[src/rtl/port_priority_scheduler.sv]
// Round-robin priority select generator for port_prioritizer.
// Starving ports are promoted ahead of the rotation order.
module port_priority_scheduler #(
    parameter int WAIT_W       = 4,
    parameter int STARVE_LIMIT = 8
) (
    input  logic       clk,
    input  logic       rst_n,
    input  logic       en,
    input  logic       port1_valid,
    input  logic       port2_valid,
    input  logic       port3_valid,
    input  logic       port1_served,
    input  logic       port2_served,
    input  logic       port3_served,
    output logic [2:0] port_priority,
    output logic [2:0] starve_flag
);

    localparam logic [WAIT_W-1:0] CNT_MAX = '1;
    localparam logic [WAIT_W-1:0] LIMIT   = WAIT_W'(STARVE_LIMIT);

    logic [2:0]        valid;
    logic [2:0]        served;
    logic [WAIT_W-1:0] wait_cnt [3];
    logic [1:0]        rr_ptr;
    logic [1:0]        base [3];
    logic [1:0]        ord  [3];
    logic [1:0]        n;
    logic [2:0]        next_code;

    assign valid  = {port3_valid, port2_valid, port1_valid};
    assign served = {port3_served, port2_served, port1_served};

    always_comb begin
        for (int i = 0; i < 3; i++) begin
            starve_flag[i] = (wait_cnt[i] >= LIMIT);
        end
    end

    // Ports are 0-based here: port N is index N-1.
    always_comb begin
        base[0] = 2'd0;
        base[1] = 2'd1;
        base[2] = 2'd2;
        unique case (rr_ptr)
            2'd1: begin
                base[0] = 2'd1;
                base[1] = 2'd2;
                base[2] = 2'd0;
            end
            2'd2: begin
                base[0] = 2'd2;
                base[1] = 2'd0;
                base[2] = 2'd1;
            end
            default: ;
        endcase
    end

    // Stable partition: starved ports first, each group in base order.
    always_comb begin
        for (int i = 0; i < 3; i++) begin
            ord[i] = 2'd0;
        end
        n = 2'd0;
        for (int i = 0; i < 3; i++) begin
            if (starve_flag[base[i]]) begin
                ord[n] = base[i];
                n      = n + 2'd1;
            end
        end
        for (int i = 0; i < 3; i++) begin
            if (!starve_flag[base[i]]) begin
                ord[n] = base[i];
                n      = n + 2'd1;
            end
        end
    end

    // Code = 2*first + (second outranks third by port number).
    assign next_code = {ord[0], ord[1] > ord[2]};

    always_ff @(posedge clk or negedge rst_n) begin
        if (!rst_n) begin
            port_priority <= 3'd0;
            rr_ptr        <= 2'd0;
            for (int i = 0; i < 3; i++) begin
                wait_cnt[i] <= '0;
            end
        end else if (en) begin
            port_priority <= next_code;
            for (int i = 0; i < 3; i++) begin
                if (served[i]) begin
                    wait_cnt[i] <= '0;
                end else if (valid[i]) begin
                    if (wait_cnt[i] != CNT_MAX) begin
                        wait_cnt[i] <= wait_cnt[i] + 1'b1;
                    end
                end else begin
                    wait_cnt[i] <= '0;
                end
            end
            if (|served) begin
                rr_ptr <= (rr_ptr == 2'd2) ? 2'd0 : rr_ptr + 2'd1;
            end
        end
    end

endmodule

[config.mk]
export PLATFORM = asap7
export DESIGN_NAME = port_priority_scheduler
export DESIGN_NICKNAME = d
export VERILOG_FILES = /design/src/rtl/port_priority_scheduler.sv
export SDC_FILE = /design/constraint.sdc
export NUM_CORES = 1
export LEC_CHECK = 0
export BUFFER_PORTS_ARGS = -buffer_cell BUFx2_ASAP7_75t_R
export CAP_MARGIN = 5
export CELL_PAD_IN_SITES_DETAIL_PLACEMENT = 0
export CELL_PAD_IN_SITES_GLOBAL_PLACEMENT = 1
export CORE_UTILIZATION = 41
export CORNER = WC
export CTS_CLUSTER_DIAMETER = 10
export DETAILED_ROUTE_END_ITERATION = 10
export PLACE_DENSITY = 0.82
export SLEW_MARGIN = 20
export SYNTH_ARGS = -nofsm -noshare
export SYNTH_HDL_FRONTEND = slang
export SYNTH_SLANG_ARGS = --single-unit
[constraint.sdc]
# times in ps, capacitances in fF
create_clock -name clk -period 320 [get_ports clk]
set_input_delay 64 -clock clk [delete_from_list [all_inputs] [get_ports clk]]
set_output_delay 64 -clock clk [all_outputs]
set_load 1 [all_outputs]
---- Word-level counts from Yosys, hierarchy flattened ----
Index checks and enable logic that the tools add are counted.
storage, ports and cells
  register bits after elaboration ......... 17
  bits of input ports ..................... 9
  output and inout bits ................... 6
  word-level logic and storage cells ...... 96
cells by class
  add/sub/neg operators ................... 8
  order comparisons ....................... 17
  equality and inequality tests ........... 8
  multiplexer cells ....................... 43
  bitwise gates (word level) .............. 5
  reduce and logical (&&, ||, !) cells .... 10
operator list
  cell                 number
  $mux 4               9
  $bwmux 6             5
  $mux 6               5
  $mux 2               11
  $demux 2 s2          5
  $ge 3x3->1 const B   5
  $lt 3x1->1 const B   5
  $not 2->3            5
  $add 4x1->4 const B  3
  $ge 4x4->1 const B   3
  $ne 4x4->1 const B   3
  $pmux 6 s2           1
  $add 2x1->2 const B  5
  $lt 2x3->1 const B   3
  $ne 3x1->1 const B   3
  $reduce_and 2->1     4
  $bmux 1 s2           3
  $logic_and 1x1->1    5
  $mux 1               4
  $reduce_or 3->1      1
  $eq 2x1->1 const B   1
  $eq 2x2->1 const B   1
  $gt 2x2->1           1

---- Logic depth before layout (Yosys ltp) ----
Gate-level depths: netlist of run 1.
  depth in word-level cells ............... 21
  gate-level depth with buffers ........... 6
  gate-level depth less buffers ........... 5

---- Worst setup path after synthesis of run 1 ----
OpenSTA, ideal clock, no wires.
  path type ............................... reg-to-reg
  start ................................... reg wait_cnt[3] in the netlist's numbering
  end ..................................... reg port_priority[0]
  library setup time ...................... 39.3 ps
  arrival ................................. 296.8 ps
  required time ........................... 280.7 ps
  path slack .............................. -16.1 ps
  cell stages (with the launch flop) ...... 6
  buffers on the path ..................... 0
  period minus slack after synthesis ...... 336.1 ps
  cell sequence ........................... DFFASRHQNx1 > NOR2x1 > OA211x2 > OAI21x1 > OA211x2 > AOI22x1
on the way
  longest elaborated chain between the ends .. 20
  elaborated cells on any way between the ends .. 57
  classes of those cells .................. 4 x add/sub; 12 x order compare; 31 x mux; 5 x bitwise; 5 x reduce/logical
RTL lines
  item                                                             line    RTL
  start: declaration                                               25      logic [WAIT_W-1:0] wait_cnt [3];
  start signal: indexed assignment                                 98      wait_cnt[i] <= wait_cnt[i] + 1'b1;
  $ge 4x4->1 *                                                     37      starve_flag[i] = (wait_cnt[i] >= LIMIT);
  $bmux 1 s2                                                       68, 74
  $mux 1 (implied by the code)                                     68, 74
  $mux 1                                                           68      if (starve_flag[base[i]]) begin
  $add 2x1->2 or $not 2->3 (tied branches)                         70, 69
  $mux 2 (tied with other cells)                                   68
  $add 2x1->2 (tied with other cells)                              70      n = n + 2'd1;
  $mux 2 (tied with other cells)                                   68
  [... 4 more ...]                                                 --
  $not 2->3 (implied by the code) (tied with other cells)          75      ord[n] = base[i];
  $ge 3x3->1 (implied by the code) (tied with other cells)         75
  $logic_and 1x1->1 (implied by the code) (tied with other cells)  75
  $mux 2 (implied by the code) or $bwmux 6 (tied branches)         75
  $demux 2 s2 or $mux 6 (tied branches)                            75, 74
  $bwmux 6                                                         75
  $mux 6 *                                                         74      if (!starve_flag[base[i]]) begin
  $gt 2x2->1 *                                                     82      assign next_code = {ord[0], ord[1] > ord[2]};
  end signal: assignment                                           92      port_priority <= next_code;
  end: declaration                                                 16      output logic [2:0] port_priority,
Every way passes the cells marked *; elsewhere a longest branch is shown, timed or not. The select of a mux whose other input is x is not followed.
A chain may end at the register's enable or synchronous reset.

---- Final worst setup path of run 1 ----
Ends and elaborated chain as after synthesis.

==> run metrics, run 1 <==
status=complete, but fails checks; failing checks=setup timing; first-pass GRT wire length=between 400 and 500 µm; core area=roughly 36 µm²; Area Growth Syn to Fin=30.49%; RR Startpoint=wait_cnt[3]$_DFFE_PN0P_; vias per inst=about 5.4; Slew headroom=between 60 and 70%; Buf/Inv on CP=1; post-route antenna net violation count=0; Worst-Margin Slew=~120 ps; wl on M2=98 µm; Synth Cell Area=15.06 µm²; Final Setup Violations=3; Post-Layout Cell Count=a little over 200; Routed WL=between 200 and 300 µm; Fillers=between 150 and 200; drc violations=0; worst-path maximum fanout=5; largest family of logic cells by synthesized area=compound AO/OA/AOI/OAI gates; post-synthesis cell count=about 110; Syn. warnings=1; sequential share of the synthesized area=roughly 43%; Clock Skews=slightly below 6 ps; clock latency on the worst-skew pair=approximately 65 ps; IO Pins=15; Synth cell types=25; Power Density=a little under 7000 nW/µm²; Final #Nets=170; Die Wd=8.060 µm; I/O Buffers=14; hpwl dp=207.9 µm; worst min path class=in2async; via count=between 1000 and 1500; cells along the critical path=BUFx6f > NOR2x1 > OA211x2 > OAI21x1 > OA211x2 > AOI22x1; setup TNS=-11.36 ps; vias in the first global route=1081; r2r setup slk=-6 ps; final instance area=roughly 20 µm²; Crit. End Element=flip-flop; synthesized flop and latch total=17; TritonCTS buffer count=3; Die ar.=64.96 µm²; overall power=around 130 µW; placed cell area=between 15 and 20 µm²; RSZ-0062 raised after global routing=yes; maximum clock insertion buffer count=2; area share of the largest cell type after synthesis=42.79%; crit path kind=reg2reg; Detailed Routing Iterations Pass 1=4; antenna cells=0; final global-route overflow total=0; routability cong.=0.4940; routed wl M3=about 140 µm; fin. max-slew vios=0; fmax=between 3 and 4 GHz; max_cap viols=0; depth of the CTS H-tree=1; Worst Path Required=between 300 and 400 ps; leading area contributor after synthesis=DFFASRHQNx1; adder-cell area share of the yosys netlist=0%; final worst setup slack=-6.148 ps; Simple-Gate Fraction of Synth Area=between 10% and 20%; share of cells above drive strength 1=about two fifths; slowest CP cell=DFFASRHQNx1; reg2reg path depth=6; CP top delay family=compound AO/OA/AOI/OAI gates; placed cell count=191; post-synthesis xor/xnor area fraction=between 1 and 1.5%; WL/cell=around 1.3 µm; initial DRC count=14; CTS tree=built; register area=6.444 µm²; Rows=22; root buf cell=BUFx2; leak pwr=between 200 and 250 nW; VDD IR max=~2.4 mV; Starting Density=approximately 42%; GRT Util Overall=under 10%; area of the multi-input gates=around 7.0 µm²; Worst EP arrival=approximately 370 ps; compound-cell area share of the yosys netlist=a little over a quarter; Worst-path clk slew=approximately 46 ps; Worst R2R End=port_priority[0]$_DFFE_PN0P_; CP startpoint kind=flip-flop; Hold Buf Count CTS=0; largest cells by area after synthesis=DFFASRHQNx1, OA21x2, AO21x1; Die Span Y=roughly 8 µm; Avg Cell Area, Syn=between 0.1 and 0.15 µm²; largest net degree at the start of global routing=18; Fin. Hold Viols=0; CTS sink cnt=17; M4 WL=roughly 23 µm; Final min period=roughly 330 ps; crit-path max cell delay=roughly 100 ps; part of the cycle the worst path needs=101.9%; most used cell, CP=OA211x2
-- how the worst max path moves through the flow --
stage	start	end	slack (ps)	depth (start not counted)
floorplan	wait_cnt[3]$_DFFE_PN0P_	port_priority[0]$_DFFE_PN0P_	-15	5
global placement	wait_cnt[3]$_DFFE_PN0P_	port_priority[0]$_DFFE_PN0P_	2	6
detailed placement	wait_cnt[3]$_DFFE_PN0P_	port_priority[0]$_DFFE_PN0P_	-6	6
CTS	rr_ptr[1]$_DFFE_PN0P_	port_priority[1]$_DFFE_PN0P_	-7	5
global route	wait_cnt[3]$_DFFE_PN0P_	port_priority[0]$_DFFE_PN0P_	-16	6
finish	wait_cnt[3]$_DFFE_PN0P_	port_priority[0]$_DFFE_PN0P_	-6	6
-- worst register-to-register path, stage by stage (launching register included) --
cell and delay, ps:
DFFASRHQNx1 101, BUFx6f 39, NOR2x1 21, OA211x2 47, OAI21x1 15, OA211x2 55
AOI22x1 22
-- registers in the layout (all words and copies together) (netlist names) --
register and cells:
wait_cnt 12, rr_ptr 2, port_priority 3
-- stage by stage --
stage / hold WS (ps) / setup WS, ps / utilization, %
detailed placement: 84.57 / -6.353 / 51.64
CTS: 4.712 / -6.730 / 53.77
floorplan: 35.75 / -14.54 / -
global placement: 83.85 / 1.601 / 51.64
global route: 3.976 / -16.21 / 55.20
finish: 2.933 / -6.148 / 55.20
-- area by class of cell --
type	count	share of cell area, %
Multi-Input combinational cell	68	35.46
Sequential cell	17	32.79
Timing Repair Buffer	37	15.50
Tap cell	44	6.528
Inverter	17	4.451
Tie cell	17	3.783
Clock buffer	4	1.484
-- power by group --
part           total [mW]  switching, mW  internal, mW
sequential         0.0533        0.00701        0.0462
clock              0.0248         0.0149       0.00990
combinational      0.0562         0.0243        0.0317
total               0.134         0.0462        0.0878
-- synth_stat cells --
master       count
DFFASRHQNx1     17
INVx1           14
AO21x1           9
OA21x2           9
OR3x1            8
BUFx2            7
NAND2x1          7
NOR2x1           6
OA211x2          5
OAI21x1          5
AND2x2           4
AOI22x1          4
AND3x1           3
AOI21x1          2
BUFx6f           2
AO221x1          1
AO22x1           1
INVx2            1
INVx4            1
INVx5            1
OA22x2           1
OR2x2            1
OR4x1            1
TIEHIx1          1
XOR2x2           1
-- metal layers --
layer / vias up / part of all wire (%) / global-route usage, %
M1: 450 / - / -
M2: 601 / 36 / 10.94
M3: 46 / 52 / 11.32
M4: 9 / 8.6 / 2.140
M5: 0 / 3.0 / 2.181
M6: 0 / 0 / 0
M7: - / 0 / 0
-- repair_timing --
| action | 4_1_cts | 5_1_grt |
|---|---|---|
| pin swaps | 0 | 3 |
| setup endpoints to repair | 5 | 9 |
| resized for setup | 4 | 8 |
| setup buffers | 5 | 4 |
-- cell usage in the layout, fill, tap and decap left out, drive strengths merged, types with 2 or more instances in the layout --
| cell type | netlist | final |
|---|---|---|
| AND3 | 3 | 3 |
| AOI21 | 2 | 2 |
| BUF | 9 | 41 |
| OA21 | 9 | 9 |
| INV | 17 | 17 |
| AND2 | 4 | 4 |
| OA211 | 5 | 5 |
| TIEHI | 1 | 17 |
| NOR2 | 6 | 6 |
| AO21 | 9 | 9 |
| OAI21 | 5 | 5 |
| NAND2 | 7 | 7 |
| DFFASRHQN | 17 | 17 |
| AOI22 | 4 | 4 |
| OR3 | 8 | 8 |
-- logic make-up (layout without fill, tap and decap cells) --
| kind of cell | count (synthesis) | in the layout |
|---|---|---|
| AOI/OAI and AO/OA | 37 | 37 |
| xor gates and xnor gates | 1 | 1 |
| buffers and inverters | 26 | 58 |
| DFF | 17 | 17 |
| other | 1 | 17 |
| and+or+nand+nor | 30 | 30 |
Power figures use the tool's default switching activity.
==> run 2: changes to the inputs <==
Settings changed: SETUP_SLACK_MARGIN set to 2.0.
==> run 2 against run 1 <==
The flow still finishes with violations (setup timing). Non-clock buffer count decreased by 2. Global-route usage shrank 0.056 points. Sequential cell count unchanged. Clock skew down 0.15 ps. Via count up 2.7%. Combinational power fell by 12%. Worst setup slack improved by 0.57 ps. Die area is the same. Sequential share of layout area up 0.39 points. Fmax up 0.18%. Clock power is 3% higher. Cell area fell by 1.2%.
==> run metrics, run 2 (synthesized netlist as in run 1, its figures left out) <==
status=complete, but fails checks (unchanged); failing checks=setup timing (unchanged); share of cells above drive strength 1=41.14% (was 41.25%); wl on M2=95 µm (was 98 µm); max_cap viols=0 (unchanged); overall power=130.1 µW (was 134.3 µW); Fin. Hold Viols=0 (unchanged); drc violations=0 (unchanged); fmax=3.071 GHz (was 3.066 GHz); WL/cell=1.332 µm (was 1.319 µm); reg2reg path depth=6 (unchanged); vias per inst=5.624 (was 5.422); Final #Nets=168 (was 170); commonest non-fill, non-tap cell in the layout=BUFx2 (unchanged); post-route antenna net violation count=0 (unchanged); VDD IR max=2.064 mV (was 2.380 mV); RR Startpoint=wait_cnt[3]$_DFFE_PN0P_ (unchanged); first-pass GRT wire length=443 µm (was 453 µm); cells along the critical path=BUFx6f > NOR2x1 > OA211x2 > OAI21x1 > OA211x2 > AOI22x1 (unchanged); CTS sink cnt=17 (unchanged); most frequent cells in the layout=BUFx2, DFFASRHQNx1, TIEHIx1 (unchanged); CP top delay family=compound AO/OA/AOI/OAI gates (unchanged); Worst R2R End=port_priority[0]$_DFFE_PN0P_ (unchanged); GRT Util Overall=5.385% (was 5.441%); switching pwr=45.90 µW (was 46.22 µW); Worst Path Required=362 ps (was 360 ps); Logic pwr share=38.2% (was 41.8%); CTS tree=built (unchanged); r2r setup slk=-6 ps (about the same); Die ar.=64.96 µm² (unchanged); worst min path class=in2async (unchanged); Die Wd=8.060 µm (unchanged); crit path kind=reg2reg (unchanged); slowest CP cell=DFFASRHQNx1 (unchanged); Clock Power Share=19.6% (was 18.5%); fin. max-slew vios=0 (unchanged); final worst setup slack=-5.576 ps (was -6.148 ps); pre-CTS WS=-4.577 ps (was -6.353 ps); vias in the first global route=1033 (was 1081); Area Growth Syn to Fin=28.95% (was 30.49%); maximum clock insertion buffer count=2 (unchanged); placed cell area=18.33 µm² (was 18.39 µm²); Final Setup Violations=2 (was 3); IO Pins=15 (unchanged); Largest regs=wait_cnt x12, port_priority x3, rr_ptr x2 (unchanged); part of the cycle the worst path needs=101.7% (was 101.9%); Crit. End Element=flip-flop (unchanged); hpwl dp=198.1 µm (was 207.9 µm); leak pwr=208.0 nW (was 212.8 nW); Starting Density=42.30% (unchanged); final instance area=19.42 µm² (was 19.65 µm²); via count=1136 (was 1106); I/O Buffers=14 (unchanged); core area=35.60 µm² (unchanged); Sequential Power Share=42.2% (was 39.7%); clock latency on the worst-skew pair=66 ps (was 65 ps); crit-path max cell delay=101 ps (about the same); Routed WL=269 µm (unchanged); root buf cell=BUFx2 (unchanged); Switching Fraction=35.30% (was 34.42%); Final min period=325.6 ps (was 326.1 ps); final global-route overflow total=0 (unchanged); antenna cells=0 (unchanged); most used cell, CP=OA211x2 (unchanged); initial DRC count=18 (was 14); max reg flops=12 (unchanged); Worst-path clk slew=48 ps (was 46 ps); Die Span Y=8.060 µm (unchanged); Worst-Margin Slew=117.9 ps (was 116.5 ps); Slew headroom=63.15% (was 63.59%); most flop-heavy register=wait_cnt (unchanged); CP startpoint kind=flip-flop (unchanged); Buf/Inv on CP=1 (unchanged); Clock Skews=5.715 ps (was 5.863 ps); Worst EP arrival=367 ps (was 366 ps); RSZ-0062 raised after global routing=yes (unchanged); largest net degree at the start of global routing=18 (unchanged); Detailed Routing Iterations Pass 1=2 (was 4); worst-path maximum fanout=5 (unchanged); TritonCTS buffer count=3 (unchanged); routability cong.=0.4647 (was 0.4940); depth of the CTS H-tree=1 (unchanged); Rows=22 (unchanged); Int Power=83.94 µW (was 87.84 µW); Power Density=6697 nW/µm² (was 6832 nW/µm²); M4 WL=25 µm (was 23 µm); routed wl M3=141 µm (was 140 µm)
-- run 2: cell types whose count changed in the layout (fill, tap and decap cells not counted) --
| cell | delta |
|---|---|
| AND2x4 | -1 |
| AND2x2 | +1 |
| INVx1 | -1 |
| INVx2 | +1 |
| BUFx2 | +1 |
| BUFx3 | -3 |
-- run 2: how the worst max path moves through the flow --
stage	endpoint	cells after the start	slack, ps	from
2_1_floorplan	port_priority[0]$_DFFE_PN0P_	5	-14	wait_cnt[3]$_DFFE_PN0P_
3_3_place_gp	port_priority[0]$_DFFE_PN0P_	6	-0.6	wait_cnt[3]$_DFFE_PN0P_
3_5_place_dp	port_priority[0]$_DFFE_PN0P_	6	-5	wait_cnt[3]$_DFFE_PN0P_
4_1_cts	port_priority[0]$_DFFE_PN0P_	6	-5	wait_cnt[3]$_DFFE_PN0P_
5_1_grt	port_priority[0]$_DFFE_PN0P_	6	-15	wait_cnt[3]$_DFFE_PN0P_
6_report	port_priority[0]$_DFFE_PN0P_	6	-6	wait_cnt[3]$_DFFE_PN0P_
-- run 2: what timing repair did --
item / 4_1_cts / 5_1_grt
endpoints found under the setup margin: 5 / 8
pin swaps: 0 / 2
hold buffers: 0 / 0
gates resized for setup: 6 / 4
setup buffers: 5 / 3
endpoints found under the hold margin: 0 / 0
-- run 2: cell type report --
| class | instances | area, µm² |
|---|---|---|
| timing repair buffer | 35 | 2.858 |
| tie | 17 | 0.7436 |
| inverter | 17 | 0.8894 |
| multi-input combinational | 68 | 6.911 |
| clock buffer | 4 | 0.2916 |
| fill | 207 | 16.18 |
| sequential | 17 | 6.444 |
| tap | 44 | 1.283 |
-- run 2: worst register-to-register path, stage by stage, from the launching register on --
cell and delay [ps]:
DFFASRHQNx1 101, BUFx6f 40, NOR2x1 21, OA211x2 47
OAI21x1 16, OA211x2 55, AOI22x1 21
-- run 2: power groups by stage --
stage | Clock, mW | Sequential, mW | Combinational [mW]
final | 0.0255 | 0.0548 | 0.0497
after global routing | 0.0273 | 0.0556 | 0.0523
after CTS | 0.0260 | 0.0549 | 0.0483
after detailed placement | 0 | 0.0558 | 0.0477
after global placement | 0 | 0.0556 | 0.0470
after floorplan | 0 | 0.0552 | 0.0353
-- run 2: stage by stage --
| step | instances | hold slack [ps] | setup TNS [ps] | util, % |
|---|---|---|---|---|
| floorplan | 128 | 35.75 | -18.47 | - |
| global placement | 190 | 83.64 | -0.5618 | 51.47 |
| detailed placement | 190 | 84.05 | -10.34 | 51.47 |
| CTS | 199 | 4.243 | -5.194 | 53.64 |
| global route | 202 | 3.072 | -41.36 | 54.55 |
| finish | 202 | 0.8367 | -8.618 | 54.55 |
-- run 2: per-layer routing --
layer / part of all wire (%) / GRT usage (%)
M3: 52 / 11.07
M6: 0 / 0
M5: 2.6 / 1.851
M4: 9.3 / 2.014
M7: 0 / 0
M2: 35 / 11.34
==> run 3: changes to the inputs <==
Settings changed: HOLD_SLACK_MARGIN set to 15.0.
==> run 3 against run 2 <==
The flow still finishes with violations (setup timing). Cell count rose by 0.50%. Sequential cell count did not move. Power rose by 0.11%. First-iteration DRC count did not move. Clock skew fell by 0.080 ps. Fmax barely moved. Critical endpoint unchanged. Combinational power barely moved. Clock power barely moved. Die area did not move.
==> run metrics, run 3 (synthesized netlist as in run 1, its figures left out) <==
share of cells above drive strength 1=41.51% (was 41.14%); crit-path max cell delay=101 ps (about the same); max_cap viols=0 (unchanged); VDD IR max=2.066 mV (was 2.064 mV); commonest non-fill, non-tap cell in the layout=BUFx2 (unchanged); final worst setup slack=-5.579 ps (was -5.576 ps); Worst-path clk slew=48 ps (about the same); Area Growth Syn to Fin=29.43% (was 28.95%); Final Setup Violations=2 (unchanged); Post-Layout Cell Count=203 (was 202); routability cong.=0.4647 (unchanged); largest net degree at the start of global routing=18 (unchanged); most frequent cells in the layout=BUFx2, DFFASRHQNx1, TIEHIx1 (unchanged); Worst-Margin Slew=117.9 ps (about the same); switching pwr=45.93 µW (was 45.90 µW); part of the cycle the worst path needs=101.7% (about the same); Fin. Hold Viols=0 (unchanged); routed wl M3=140 µm (was 141 µm); Power Density=6679 nW/µm² (was 6697 nW/µm²); Max Used Layer=M5 (unchanged); hpwl dp=198.1 µm (unchanged); Worst Path Required=362 ps (about the same); CTS sink cnt=17 (unchanged); I/O Buffers=14 (unchanged); WL/cell=1.320 µm (was 1.332 µm); vias in the first global route=1041 (was 1033); Switching Fraction=35.27% (was 35.30%); Sequential Power Share=42.1% (was 42.2%); post-route antenna net violation count=0 (unchanged); worst min path class=in2async (unchanged); CTS tree=built (unchanged); Starting Density=42.30% (unchanged); Clock Power Share=19.6% (about the same); placed cell area=18.33 µm² (unchanged); GRT Util Overall=5.385% (unchanged); Logic pwr share=38.3% (was 38.2%); drc violations=0 (unchanged); M4 WL=25 µm (unchanged); crit path kind=reg2reg (unchanged); Final min period=325.6 ps (about the same); Int Power=84.06 µW (was 83.94 µW); Rows=22 (unchanged); IO Pins=15 (unchanged); most used cell, CP=OA211x2 (unchanged); failing checks=setup timing (unchanged); initial DRC count=18 (unchanged); root buf cell=BUFx2 (unchanged); fmax=3.071 GHz (about the same); CP startpoint kind=flip-flop (unchanged); wl on M2=94 µm (was 95 µm); leak pwr=208.9 nW (was 208.0 nW); placed cell count=190 (unchanged); clock latency on the worst-skew pair=66 ps (about the same); worst-path maximum fanout=5 (unchanged); pre-CTS WS=-4.577 ps (unchanged); slowest CP cell=DFFASRHQNx1 (unchanged); antenna cells=0 (unchanged); first-pass GRT wire length=443 µm (unchanged); max reg flops=12 (unchanged); Crit. End Element=flip-flop (unchanged); Final #Nets=169 (was 168); most flop-heavy register=wait_cnt (unchanged); Die Span Y=8.060 µm (unchanged); status=complete, but fails checks (unchanged); vias per inst=5.596 (was 5.624); WHS=23.46 ps (was 0.8367 ps); core area=35.60 µm² (unchanged); final instance area=19.49 µm² (was 19.42 µm²); maximum clock insertion buffer count=2 (unchanged); Slew headroom=63.15% (about the same); final global-route overflow total=0 (unchanged); Die ar.=64.96 µm² (unchanged); RSZ-0062 raised after global routing=yes (unchanged); Largest regs=wait_cnt x12, port_priority x3, rr_ptr x2 (unchanged); via count=1136 (unchanged); Die Wd=8.060 µm (unchanged); depth of the CTS H-tree=1 (unchanged); cells along the critical path=BUFx6f > NOR2x1 > OA211x2 > OAI21x1 > OA211x2 > AOI22x1 (unchanged); fin. max-slew vios=0 (unchanged); Detailed Routing Iterations Pass 1=2 (unchanged); Clock Skews=5.635 ps (was 5.715 ps); Worst EP arrival=367 ps (about the same); TritonCTS buffer count=3 (unchanged); Routed WL=268 µm (was 269 µm)
-- run 3: cell count changes in the layout (fill, tap and decap cells not counted) --
cell,change
BUFx2,+1
-- run 3: cell type report --
cell class              count  area (µm²)
tie cells                  17      0.7436
well taps                  44       1.283
clock buffers               4      0.2916
repair buffers             36       2.931
multi-input cells          68       6.911
flip-flops and latches     17       6.444
inverters                  17      0.8894
fillers                   209       16.11
-- run 3: worst paths after layout --
path	depth (start not counted)	slack, ps	start	end
setup / recovery	6	-6	wait_cnt[3]$_DFFE_PN0P_	port_priority[0]$_DFFE_PN0P_
hold reg to reg	1	82	port_priority[1]$_DFFE_PN0P_	port_priority[1]$_DFFE_PN0P_
hold / removal	2	23	rst_n	rr_ptr[0]$_DFFE_PN0P_
min in group clk	3	36	en	port_priority[1]$_DFFE_PN0P_
setup reg to reg	6	-6	wait_cnt[3]$_DFFE_PN0P_	port_priority[0]$_DFFE_PN0P_
max in group asynchronous	2	259	rst_n	wait_cnt[8]$_DFFE_PN0P_
-- run 3: power by group through the flow --
stage	Sequential (mW)	Clock, mW	Combinational (mW)
detailed placement	0.0558	0	0.0477
floorplan	0.0552	0	0.0353
CTS	0.0549	0.0260	0.0485
global placement	0.0556	0	0.0470
finish	0.0548	0.0255	0.0498
global route	0.0556	0.0273	0.0525
-- run 3: critical path: cells and delay by family (launching register included) --
| family | cells | cell delay, ps |
|---|---|---|
| AO/OA/AOI/OAI | 4 | 138 |
| buffers and inverters | 1 | 40 |
| flip-flops | 1 | 101 |
| AND/OR/NAND/NOR | 1 | 21 |
-- run 3: metal layers --
layer  up-vias  global-route usage [%]
M1         448                       -
M2         623                   11.40
M3          55                   10.98
M4          10                   1.951
M5           0                   1.983
M6           0                       0
M7           -                       0
-- run 3: through the flow --
step                total power [mW]  utilization, %  setup TNS, ps
floorplan                    0.09049               -         -18.47
global placement              0.1026           51.47        -0.5618
detailed placement            0.1035           51.47         -10.34
CTS                           0.1293           53.85         -5.194
global route                  0.1354           54.75         -41.36
finish                        0.1302           54.75         -8.489
-- run 3: repair_timing --
action,CTS,global route
hold buffers,1,0
setup endpoints to repair,5,8
gates resized for setup,6,4
setup buffers,5,3
endpoints found under the hold margin,17,0
pin swaps,0,2
